[config.mk]
export PLATFORM = ihp-sg13g2
export DESIGN_NAME = counter_johnson_decoder
export DESIGN_NICKNAME = d
export VERILOG_FILES = /design/src/rtl/counter_johnson_decoder.sv
export SDC_FILE = /design/constraint.sdc
export NUM_CORES = 1
export LEC_CHECK = 0
export BUFFER_PORTS_ARGS = -buffer_cell sg13g2_buf_2
export CORE_MARGIN = 18
export CORE_UTILIZATION = 52
export CTS_BUF_LIST = sg13g2_buf_16
export CTS_CLUSTER_SIZE = 7
export DETAILED_ROUTE_END_ITERATION = 10
export PLACE_DENSITY = 0.87
export SLEW_MARGIN = 20
export SYNTH_ARGS = -nofsm -noshare
export SYNTH_HDL_FRONTEND = slang
export SYNTH_SLANG_ARGS = --single-unit
export TNS_END_PERCENT = 20
[constraint.sdc]
create_clock -name i_clk -period 1.4 [get_ports i_clk]
set_input_delay 0.21 -clock i_clk [delete_from_list [all_inputs] [get_ports i_clk]]
set_output_delay 0.21 -clock i_clk [all_outputs]
set_load 0.005 [all_outputs]
[src/rtl/counter_johnson_decoder.sv]
`default_nettype none
// ============================================================================
// Module      : counter_johnson_decoder
// Description : Decodes a sampled Johnson-code stream to a binary index, checks
//               legality and step order, runs a lock FSM and keeps error status.
// Revision    : 1.0 - initial release
// ============================================================================
module counter_johnson_decoder #(
    parameter int WIDTH      = 4,
    parameter int LOCK_CNT   = 3,
    parameter int ALLOW_HOLD = 1,
    parameter int ERR_CW     = 8
) (
    input  logic                       i_clk,
    input  logic                       i_rst_n,
    input  logic                       i_valid,
    input  logic [WIDTH-1:0]           i_johnson,
    input  logic                       i_clr_err,
    output logic [$clog2(2*WIDTH)-1:0] o_count,
    output logic                       o_count_valid,
    output logic                       o_illegal,
    output logic                       o_skip,
    output logic                       o_wrap,
    output logic                       o_locked,
    output logic                       o_err_sticky,
    output logic [ERR_CW-1:0]          o_err_cnt
);

    localparam int c_CW = $clog2(2*WIDTH);
    localparam int c_GW = $clog2(LOCK_CNT+1);
    localparam logic [c_CW-1:0] c_LAST      = c_CW'(2*WIDTH-1);
    localparam logic [c_GW-1:0] c_LOCK_LAST = c_GW'(LOCK_CNT-1);

    typedef enum logic [1:0] {
        S_SEARCH  = 2'd0,
        S_ACQUIRE = 2'd1,
        S_LOCKED  = 2'd2
    } state_t;

    state_t            r_state;
    logic              r_smp_valid;
    logic              r_smp_clr;
    logic [WIDTH-1:0]  r_smp_code;
    logic [c_CW-1:0]   r_prev;
    logic [c_GW-1:0]   r_good;
    logic [c_CW-1:0]   r_count;
    logic              r_count_valid;
    logic              r_illegal;
    logic              r_skip;
    logic              r_wrap;
    logic              r_err_sticky;
    logic [ERR_CW-1:0] r_err_cnt;

    logic [c_CW-1:0]   w_ones;
    logic [c_CW-1:0]   w_ntrans;
    logic [c_CW-1:0]   w_idx;
    logic [c_CW-1:0]   w_next;
    logic              w_legal;
    logic              w_step;
    logic              w_inorder;
    logic              w_wrap;
    logic              w_err_evt;
    logic [ERR_CW-1:0] w_err_base;
    logic [ERR_CW-1:0] w_err_nxt;
    logic              w_sticky_nxt;

    // Input capture: the clear travels with the sample it was presented with.
    always_ff @(posedge i_clk or negedge i_rst_n) begin
        if (!i_rst_n) begin
            r_smp_valid <= 1'b0;
            r_smp_clr   <= 1'b0;
            r_smp_code  <= '0;
        end else begin
            r_smp_valid <= i_valid;
            r_smp_clr   <= i_clr_err;
            r_smp_code  <= i_johnson;
        end
    end

    always_comb begin
        w_ones   = '0;
        w_ntrans = '0;
        for (int b = 0; b < WIDTH; b++) begin
            w_ones = w_ones + c_CW'(r_smp_code[b]);
        end
        for (int b = 0; b < WIDTH-1; b++) begin
            w_ntrans = w_ntrans + c_CW'(r_smp_code[b+1] ^ r_smp_code[b]);
        end
        w_legal   = (w_ntrans <= c_CW'(1));
        w_idx     = r_smp_code[WIDTH-1] ? (c_CW'(WIDTH) + (c_CW'(WIDTH) - w_ones)) : w_ones;
        w_next    = (r_prev == c_LAST) ? '0 : (r_prev + c_CW'(1));
        w_step    = (w_idx == w_next);
        w_inorder = w_step || ((ALLOW_HOLD != 0) && (w_idx == r_prev));
        w_wrap    = w_step && (r_prev == c_LAST);
        w_err_evt = r_smp_valid && (r_state == S_LOCKED) && (!w_legal || !w_inorder);
        // Clear is applied before the increment of a coincident error.
        w_err_base   = r_smp_clr ? '0 : r_err_cnt;
        w_err_nxt    = (w_err_evt && !(&w_err_base)) ? (w_err_base + ERR_CW'(1)) : w_err_base;
        w_sticky_nxt = w_err_evt || (r_err_sticky && !r_smp_clr);
    end

    always_ff @(posedge i_clk or negedge i_rst_n) begin
        if (!i_rst_n) begin
            r_state       <= S_SEARCH;
            r_prev        <= '0;
            r_good        <= '0;
            r_count       <= '0;
            r_count_valid <= 1'b0;
            r_illegal     <= 1'b0;
            r_skip        <= 1'b0;
            r_wrap        <= 1'b0;
            r_err_sticky  <= 1'b0;
            r_err_cnt     <= '0;
        end else begin
            r_count_valid <= 1'b0;
            r_illegal     <= 1'b0;
            r_skip        <= 1'b0;
            r_wrap        <= 1'b0;
            r_err_sticky  <= w_sticky_nxt;
            r_err_cnt     <= w_err_nxt;
            if (r_smp_valid) begin
                if (!w_legal) begin
                    r_illegal <= 1'b1;
                    r_state   <= S_SEARCH;
                end else begin
                    r_count       <= w_idx;
                    r_count_valid <= 1'b1;
                    r_prev        <= w_idx;
                    case (r_state)
                        S_SEARCH: begin
                            r_good  <= '0;
                            r_state <= S_ACQUIRE;
                        end
                        S_ACQUIRE: begin
                            if (w_inorder) begin
                                r_wrap <= w_wrap;
                                if (r_good == c_LOCK_LAST) begin
                                    r_good  <= '0;
                                    r_state <= S_LOCKED;
                                end else begin
                                    r_good <= r_good + c_GW'(1);
                                end
                            end else begin
                                r_skip <= 1'b1;
                                r_good <= '0;
                            end
                        end
                        S_LOCKED: begin
                            if (w_inorder) begin
                                r_wrap <= w_wrap;
                            end else begin
                                r_skip  <= 1'b1;
                                r_good  <= '0;
                                r_state <= S_ACQUIRE;
                            end
                        end
                        default: r_state <= S_SEARCH;
                    endcase
                end
            end
        end
    end

    assign o_count       = r_count;
    assign o_count_valid = r_count_valid;
    assign o_illegal     = r_illegal;
    assign o_skip        = r_skip;
    assign o_wrap        = r_wrap;
    assign o_locked      = (r_state == S_LOCKED);
    assign o_err_sticky  = r_err_sticky;
    assign o_err_cnt     = r_err_cnt;

endmodule
`default_nettype wire
==> results of run 1 <==
[kinds of logic (layout without fill, tap and decap cells)]
family,after synthesis,in the layout,synth area share
AND/OR/NAND/NOR,70,70,0.250
multiplexers,7,7,0.0491
XOR/XNOR,6,6,0.0337
buffers and inverters,12,52,0.0575
flip-flops,26,26,0.492
AO/OA/AOI/OAI,29,29,0.117
[layer usage]
layer	wire length [microns]	track usage	up-vias
Metal1	-	-	620
Metal2	2400	0.165	520
Metal3	1790	0.0840	32
Metal4	165	0	0
Metal5	0	0	-
[per-stage QoR]
step | hold WS [ns] | power (mW) | setup slack (ns)
after detailed placement | 0.294 | 1.27 | 0.0681
after floorplan | 0.242 | 1.22 | 0.211
after global placement | 0.297 | 1.26 | 0.136
after CTS | 0.153 | 2.01 | 0.0365
after global routing | 0.152 | 2.07 | 0.0103
final | 0.163 | 2.00 | 0.0949
[synthesized netlist by cell type, drive strengths merged]
cell / n / share of area
nor3: 2 / 0.0098
or3: 2 / 0.0098
nor2b: 14 / 0.049
a221oi: 1 / 0.0056
xor2: 1 / 0.0056
nand2b: 5 / 0.018
mux2: 7 / 0.049
nand4: 8 / 0.034
and2: 9 / 0.032
nand2: 8 / 0.022
nor4: 1 / 0.0042
nand3: 8 / 0.028
inv: 4 / 0.0084
xnor2: 5 / 0.028
nor2: 8 / 0.022
a21oi: 15 / 0.061
or2: 2 / 0.0070
nand3b: 3 / 0.015
o21ai: 10 / 0.035
dfrbpq: 26 / 0.49
buf: 8 / 0.049
a21o: 3 / 0.015
[timing repair]
item | in CTS | in global routing
endpoints found under the setup margin | 0 | 8
gates resized for setup | 0 | 6
setup buffers | 0 | 1
[flip-flops by register name, summed over array words and instances, names as in the netlist, 2 cells and up]
name / flops
o_count: 3
r_good: 2
o_err_cnt: 8
r_smp_code: 4
r_state: 2
[power by group]
part | internal [mW] | switching [mW] | total (mW)
Clock | 0.524 | 0.204 | 0.728
Combinational | 0.0811 | 0.107 | 0.188
Sequential | 1.05 | 0.0279 | 1.08
Total | 1.66 | 0.339 | 2.00
[worst paths after layout]
check                                   start            to  cells past startpoint
worst max-delay path            r_smp_code[3]  o_err_cnt[4]                      7
worst min-delay path                  i_valid   r_smp_valid                      1
worst max register to register  r_smp_code[3]  o_err_cnt[4]                      7
worst min register to register   o_err_sticky  o_err_sticky                      2
max in group asynchronous             i_rst_n  o_err_cnt[3]                      2
min in group asynchronous             i_rst_n     r_smp_clr                      1
[cell type report]
type | instances | area [sq um] | area share
Multi-Input combinational cell | 112 | 1170 | 0.382
Clock buffer | 5 | 227 | 0.0743
Clock inverter | 2 | 10.9 | 0.00357
Inverter | 4 | 21.8 | 0.00713
Timing Repair Buffer | 41 | 350 | 0.115
Sequential cell | 26 | 1280 | 0.418
[worst max-delay path, delay by kind of cell, from the launching register on]
family / cells / cell delay [ns]
xor+xnor: 2 / 0.30
flops: 1 / 0.21
compound gates: 3 / 0.39
buf+inv: 1 / 0.13
mux: 1 / 0.17
==> impl_metrics.ini, run 1 <==
[placement]
dp.cells = 182
io_buffer_count = 24
dpl-instance-area_sq_mm = 0.00280
gp_congestion = 0.463
hpwl_microns = 3450

[synth]
synth.avg_cell_area_sq_um = 17.2
number_of_nets_produced_by_synthesis = 158
synthDistinctLibCells = 27
netlist_instances = 150
syn-cell-area_sq_mm = 0.00259
number_of_register_bits_inferred_by_synthesis = 26
yosysWarningCount = 1
synth_sequential_area_ratio = 0.492

[detailed_routing]
vias_per_cell = 6.17
remaining_drc_errors = 0
routed_wire_length_per_instance_microns = 22.9
drt_pre_antenna_iters = 4
postRouteWirelength_microns = 4360
routed-via-count = 1172
detail-route-antenna-nets = 0
detailedRoute.firstIterationViolations = 55

[cells_and_area]
finish.net_count = 198
post_route_cells_drive_above_1_share = 0.226
n_antenna_cell = 0
final_cell_mix = sg13g2_buf_2 (29), sg13g2_dfrbpq_1 (24), sg13g2_nor2b_1 (14), sg13g2_buf_1 (12), sg13g2_a21oi_1 (11)
mostFrequentLayoutCell = sg13g2_buf_2
final_standard_cell_count_with_taps_included_and_fillers_excluded = 190
area_growth_syn_to_layout_pct = 18.0
fillerInstances = 237
layout.cell_area.non_filler_sq_mm = 0.00305
finish.utilization = 0.640

[setup_path]
critical_path.max_stage_delay_ns = 0.21
startpoint_type = flop
worstSetupPathType = flop to flop
cp.required_ns = 1.42
critical_path.max_fanout = 5
crit_top_cell = sg13g2_xnor2_1
ff2ff_setup_slack_ns = 0.09
cp_data_arrival_time_ns = 1.32
slowest_cell_on_the_critical_path = sg13g2_dfrbpq_1
timing.critical_path.to_type = flop
timing.critical_path.cells = xnor2_1, xnor2_1, a221oi_1, a21o_2, buf_2, a21oi_2, mux2_1

[clocking]
htree_levels = 2
clk_root_buffer_cell = sg13g2_buf_16
cts_max_path_buffers = 2
cts_hold_repair.buffers = 0
clock_insertion_delay_at_the_later_pin_of_the_skew_report_ns = 0.13
tritoncts.num_buffers = 5
path_clk_slew_ns = 0.02
tritoncts = built
clock_sink_count = 26

[sta]
max-slew-margin-rel = 0.886
totalNegativeSetupSlack_ns = 0
pins_over_their_fanout_limit = 0
timing.final.hold_violations = 0
final-max-slew-violation-count = 0
min_period_ns = 1.31
fin_crit_sh = 0.932
max_clk_rate_ghz = 0.766
clock_skew_ns = 0.000534
tightest_slew_ns = 0.285
report.final.setup_viol = 0
grt_setup_unrepaired = false

[floorplanning]
dieArea_sq_mm = 0.0114
core_region_area_sq_mm = 0.00477
chipWidth_microns = 107
num_rows = 18
chipHeight_microns = 107
tapCellCount = 0
pin_count = 25
initial_utilization = 0.543

[worst_hold_path]
min-delay-path-class = input pin to flop

[pwr]
static-leakage-power_nw = 127
max-vdd-ir-drop_mv = 25.0
power_per_cell_area_mw_per_mm2 = 655

[flow_run]
cap_viol_max_count = 0

[grt]
grt_pass1_vias = 1185
grt_overflow = 0
grt_util_all_layers = 0.0597
grt_first_pass_wirelength_microns = 7170
grt_start_max_net_pins = 9
antenna_found_initial = 0

[outcome]
result_of_the_run = finished, final reports clean
(Power assumes the default switching activity.)
==> inputs of run 2 (changes only) <==
--- a/config.mk
+++ b/config.mk
@@ -6,7 +6,7 @@
 export NUM_CORES = 1
 export LEC_CHECK = 0
 export BUFFER_PORTS_ARGS = -buffer_cell sg13g2_buf_2
-export CORE_MARGIN = 18
+export CORE_MARGIN = 24
 export CORE_UTILIZATION = 52
 export CTS_BUF_LIST = sg13g2_buf_16
 export CTS_CLUSTER_SIZE = 7
==> constraint.sdc (replaced) <==
create_clock -name i_clk -period 1.35 [get_ports i_clk]
set_input_delay 0.2025 -clock i_clk [delete_from_list [all_inputs] [get_ports i_clk]]
set_output_delay 0.2025 -clock i_clk [all_outputs]
set_load 0.005 [all_outputs]
==> run 2 against run 1 <==
Setup slack got worse by 0.0087 ns. Global-route usage fell by 1.6 points. Via count is 0.43% higher. Final cell count decreased by 0.53%. Sequential power grew 4%. Non-clock buffer count decreased by 1. Combinational power is 6% higher. Register-to-register slack about the same. Critical path type unchanged. Largest power group unchanged. Total power increased by 4.0%. Critical path depth grew 1. Sequential share of layout area barely moved. Highest routed layer unchanged.
==> impl_metrics.ini, run 2 (same netlist as run 1, synthesis figures left out) <==
[outcome]
result_of_the_run = finished, final reports clean

[pwr]
static-leakage-power_nw = 130
intPower_mw = 1.73
max-vdd-ir-drop_mv = 21.0
clock_power_share = 0.364
power_switching_share = 0.169
total_power_mw = 2.08
power.share.sequential = 0.539
switching_power_uw = 352
power_per_cell_area_mw_per_mm2 = 681
comb_power_share = 0.096

[cells_and_area]
area_growth_syn_to_layout_pct = 18.0
post_route_cells_drive_above_1_share = 0.228
mostFrequentLayoutCell = sg13g2_buf_2
fillerInstances = 225
final_cell_mix = sg13g2_buf_2 (30), sg13g2_dfrbpq_1 (25), sg13g2_nor2b_1 (14), sg13g2_a21oi_1 (11), sg13g2_o21ai_1 (10)
n_antenna_cell = 0
final_standard_cell_count_with_taps_included_and_fillers_excluded = 189
finish.net_count = 197
largest_register_ff_count = 8

[setup_path]
cp.required_ns = 1.37
critical_path_buf_inv_count = 2
startpoint_type = flop
critPathLaunch = o_count[1]
critical_path.max_stage_delay_ns = 0.20
critPathTopFamily = compound AO/OA/AOI/OAI gates
setup.worst_path.end = o_err_cnt[5]
worst_r2r_path_depth = 8
timing.critical_path.to_type = flop
worstSetupPathType = flop to flop
critical_path.max_fanout = 5
ff2ff_setup_slack_ns = 0.09
stages_on_worst_setup_path = 8
r2r-start = o_count[1]
r2r_end = o_err_cnt[5]
cp_data_arrival_time_ns = 1.28
timing.critical_path.cells = xnor2_1, buf_2, or3_1, a221oi_1, a21o_2, buf_4, a21oi_2, mux2_1
slowest_cell_on_the_critical_path = sg13g2_dfrbpq_1

[detailed_routing]
routed_wire_length_per_instance_microns = 22.6
routed-via-count = 1177
detail-route-antenna-nets = 0
drt_pre_antenna_iters = 4
vias_per_cell = 6.23
detailedRoute.firstIterationViolations = 77
postRouteWirelength_microns = 4280
remaining_drc_errors = 0

[sta]
report.final.setup_viol = 0
final-max-slew-violation-count = 0
fin_crit_sh = 0.936
hold_ws_ns = 0.155
post-route-worst-setup-slack_ns = 0.0861
timing.final.hold_violations = 0
pins_over_their_fanout_limit = 0
totalNegativeSetupSlack_ns = 0
min_period_ns = 1.26
clock_skew_ns = 0.00137
max-slew-margin-rel = 0.890
max_clk_rate_ghz = 0.791
tightest_slew_ns = 0.277

[placement]
io_buffer_count = 24
gp_congestion = 0.493
hpwl_microns = 3320
dp.cells = 180
detailedPlace.worstSlack_ns = -0.00800

[floorplanning]
tapCellCount = 0
dieArea_sq_mm = 0.0141
chipWidth_microns = 119
initial_utilization = 0.543
core_region_area_sq_mm = 0.00477
chipHeight_microns = 119
pin_count = 25
num_rows = 18

[clocking]
path_clk_slew_ns = 0.02
cts_max_path_buffers = 2
cts_hold_repair.buffers = 0
clock_insertion_delay_at_the_later_pin_of_the_skew_report_ns = 0.13
tritoncts.num_buffers = 5
clock_sink_count = 26
clk_root_buffer_cell = sg13g2_buf_16
tritoncts = built
htree_levels = 2

[flow_run]
cap_viol_max_count = 0

[grt]
antenna_found_initial = 0
grt_overflow = 0
grt_util_all_layers = 0.0440
grt_first_pass_wirelength_microns = 6960
grt_pass1_vias = 1169
grt_start_max_net_pins = 9

[worst_hold_path]
min-delay-path-class = input pin to flop
run 2: cell type report:
type	count	area, sq um	share of cell area
inverter	4	21.8	0.00713
sequential	26	1280	0.418
timing repair buffer	40	352	0.115
clock inverter	2	10.9	0.00357
multi-input combinational	112	1160	0.382
clock buffer	5	227	0.0743
run 2: worst min-delay path by stage:
| stage | from | end | slack, ns | cells after the start |
|---|---|---|---|---|
| after CTS | i_johnson[3] | r_smp_code[3] | 0.15 | 1 |
| after floorplan | i_clr_err | r_smp_clr | 0.23 | 0 |
| after global placement | o_err_sticky | o_err_sticky | 0.29 | 2 |
| after detailed placement | i_johnson[0] | r_smp_code[0] | 0.29 | 1 |
| after global routing | i_johnson[1] | r_smp_code[1] | 0.15 | 1 |
| final | i_clr_err | r_smp_clr | 0.15 | 1 |
run 2: layer usage:
layer   share of wire  wire, microns  global-route usage
Metal4          0.043            183                   0
Metal2           0.53           2270               0.116
Metal5              0              0                   0
Metal3           0.43           1830              0.0664
run 2: repair_timing:
action                     CTS  global route
gates cloned                 0             0
setup buffers                2             0
gates resized for setup      1             7
pin swaps                    3             4
setup endpoints to repair    4            10
run 2: through the flow:
| stage | instance area [sq um] | util |
|---|---|---|
| after floorplan | 2590 | - |
| after global placement | 2780 | 0.583 |
| after detailed placement | 2780 | 0.583 |
| after CTS | 3040 | 0.637 |
| after global routing | 3050 | 0.640 |
| final | 3050 | 0.640 |
run 2: power by group through the flow:
stage | clock, mW | combinational, mW | sequential [mW]
2_1_floorplan | 0 | 0.142 | 1.12
3_3_place_gp | 0 | 0.174 | 1.13
3_5_place_dp | 0 | 0.183 | 1.13
4_1_cts | 0.770 | 0.192 | 1.12
5_1_grt | 0.806 | 0.224 | 1.13
6_report | 0.757 | 0.200 | 1.12
==> inputs of run 3 (changes only) <==
--- a/config.mk
+++ b/config.mk
@@ -6,12 +6,15 @@
 export NUM_CORES = 1
 export LEC_CHECK = 0
 export BUFFER_PORTS_ARGS = -buffer_cell sg13g2_buf_2
+export CELL_PAD_IN_SITES_DETAIL_PLACEMENT = 2
+export CELL_PAD_IN_SITES_GLOBAL_PLACEMENT = 2
 export CORE_MARGIN = 24
-export CORE_UTILIZATION = 52
+export CORE_UTILIZATION = 37
 export CTS_BUF_LIST = sg13g2_buf_16
 export CTS_CLUSTER_SIZE = 7
 export DETAILED_ROUTE_END_ITERATION = 10
-export PLACE_DENSITY = 0.87
+export PLACE_DENSITY = 0.9
+export RECOVER_POWER = 50
 export SLEW_MARGIN = 20
 export SYNTH_ARGS = -nofsm -noshare
 export SYNTH_HDL_FRONTEND = slang
==> run 3 against run 2 <==
The flow now finishes with violations (negative setup slack). Core utilization down 16 points. Die area increased by 23%. Count of clock-buffer cells in the layout stayed put. Clock power increased by 0.9%. Hold slack better by 0.00096 ns. Flip-flop and latch count unchanged. Setup slack lost 0.097 ns. Maximum frequency is 7.2% lower. Sequential power is essentially flat. Sequential share of layout area shrank 1.2 points. Largest power group unchanged.
==> impl_metrics.ini, run 3 (same netlist as run 1, synthesis figures left out) <==
[outcome]
result_of_the_run = complete, but fails checks
violations = negative setup slack

[setup_path]
critical_path.max_fanout = 6
cp_data_arrival_time_ns = 1.37
worstSetupPathType = flop to flop
critPathTopFamily = simple AND/OR/NAND/NOR gates
critical_path_buf_inv_count = 2
timing.critical_path.cells = buf_1, or2_1, nand4_1, o21ai_1, a21o_2, buf_8, a21oi_1, or3_1
timing.critical_path.to_type = flop
critical_path.max_stage_delay_ns = 0.22
slowest_cell_on_the_critical_path = sg13g2_dfrbpq_2
startpoint_type = flop
cp.required_ns = 1.36

[floorplanning]
chipHeight_microns = 132
pin_count = 25
tapCellCount = 0
core_region_area_sq_mm = 0.00663
chipWidth_microns = 132
initial_utilization = 0.390
num_rows = 21
dieArea_sq_mm = 0.0173

[detailed_routing]
drt_pre_antenna_iters = 4
detailedRoute.firstIterationViolations = 66
vias_per_cell = 6.35
routed_wire_length_per_instance_microns = 31.3
postRouteWirelength_microns = 6240
routed-via-count = 1263
detail-route-antenna-nets = 0
remaining_drc_errors = 0

[pwr]
static-leakage-power_nw = 233
power_per_cell_area_mw_per_mm2 = 677
max-vdd-ir-drop_mv = 4.51

[cells_and_area]
mostFrequentLayoutCell = sg13g2_buf_1
area_growth_syn_to_layout_pct = 22.2
final_cell_mix = sg13g2_buf_1 (28), sg13g2_dfrbpq_1 (21), sg13g2_buf_2 (19), sg13g2_nor2b_1 (14), sg13g2_o21ai_1 (10)
n_antenna_cell = 0
largest_register_ff_count = 8
finish.net_count = 207
post_route_cells_drive_above_1_share = 0.211

[clocking]
tritoncts.num_buffers = 5
path_clk_slew_ns = 0.02
tritoncts = built
cts_max_path_buffers = 2
clock_insertion_delay_at_the_later_pin_of_the_skew_report_ns = 0.13
htree_levels = 2
cts_hold_repair.buffers = 0
clock_sink_count = 26
clk_root_buffer_cell = sg13g2_buf_16

[grt]
antenna_found_initial = 0
grt_start_max_net_pins = 9
grt_util_all_layers = 0.0423
grt_pass1_vias = 1285
grt_overflow = 0
grt_first_pass_wirelength_microns = 8380

[sta]
report.final.setup_viol = 1
min_period_ns = 1.36
timing.final.hold_violations = 0
max-slew-margin-rel = 0.871
final-max-slew-violation-count = 0
max_clk_rate_ghz = 0.735
tightest_slew_ns = 0.323
hold_ws_ns = 0.156
pins_over_their_fanout_limit = 0
post-route-worst-setup-slack_ns = -0.0113
clock_skew_ns = 0.000642
fin_crit_sh = 1.01

[worst_hold_path]
min-delay-path-class = input pin to flop

[placement]
hpwl_microns = 4090
detailedPlace.worstSlack_ns = 0.0400
io_buffer_count = 24
gp_congestion = 0.481

[flow_run]
cap_viol_max_count = 0
==> run 3: cell types whose count changed in the layout (fill, tap and decap cells not counted), moves of 2 or more <==
| cell | delta |
|---|---|
| sg13g2_a21oi_1 | -2 |
| sg13g2_a21oi_2 | +2 |
| sg13g2_buf_1 | +19 |
| sg13g2_buf_2 | -11 |
| sg13g2_buf_8 | +2 |
| sg13g2_dfrbpq_1 | -4 |
| sg13g2_dfrbpq_2 | +4 |
==> run 3: metal layers <==
metal,wire [microns],global-route usage,vias up
Metal5,0,0,-
Metal4,51,0.000789,0
Metal3,2480,0.0602,13
Metal2,3700,0.115,609
Metal1,-,-,641
==> run 3: repair_timing <==
action | CTS | global route
pin swaps | 1 | 9
setup endpoints to repair | 2 | 11
setup buffers | 0 | 10
resized for setup | 1 | 13
==> run 3: cell type report <==
class | count | area [sq um]
clock inverters | 2 | 10.9
repair buffers | 50 | 437
multi-input cells | 112 | 1180
inverters | 4 | 23.6
flip-flops and latches | 26 | 1280
clock buffers | 5 | 227
fillers | 429 | 3470
==> run 3: path summary, 6_finish.rpt <==
path	cells past startpoint	slack, ns	to	startpoint
min reg2reg	2	0.31	o_err_sticky	o_err_sticky
max reg2reg	8	-0.01	r_state[0]	r_smp_code[2]
min	1	0.16	r_smp_code[1]	i_johnson[1]
min in group asynchronous	1	0.40	r_smp_clr	i_rst_n
max in group asynchronous	2	0.65	r_smp_code[3]	i_rst_n
max	8	-0.01	r_state[0]	r_smp_code[2]
==> run 3: metrics by stage <==
stage	utilization	area (sq um)	std cells	setup TNS [ns]	power, mW
detailed placement	0.423	2810	182	0	1.32
CTS	0.459	3050	189	0	2.10
floorplan	-	2590	150	0	1.26
global placement	0.423	2810	182	0	1.31
finish	0.477	3160	199	-0.0113	2.14
global route	0.477	3160	199	-0.599	2.20
==> run 3: report_power, final <==
part	total (mW)	switching, mW	internal [mW]
combinational	0.246	0.136	0.110
clock	0.764	0.220	0.544
sequential	1.13	0.0338	1.10
total	2.14	0.390	1.75
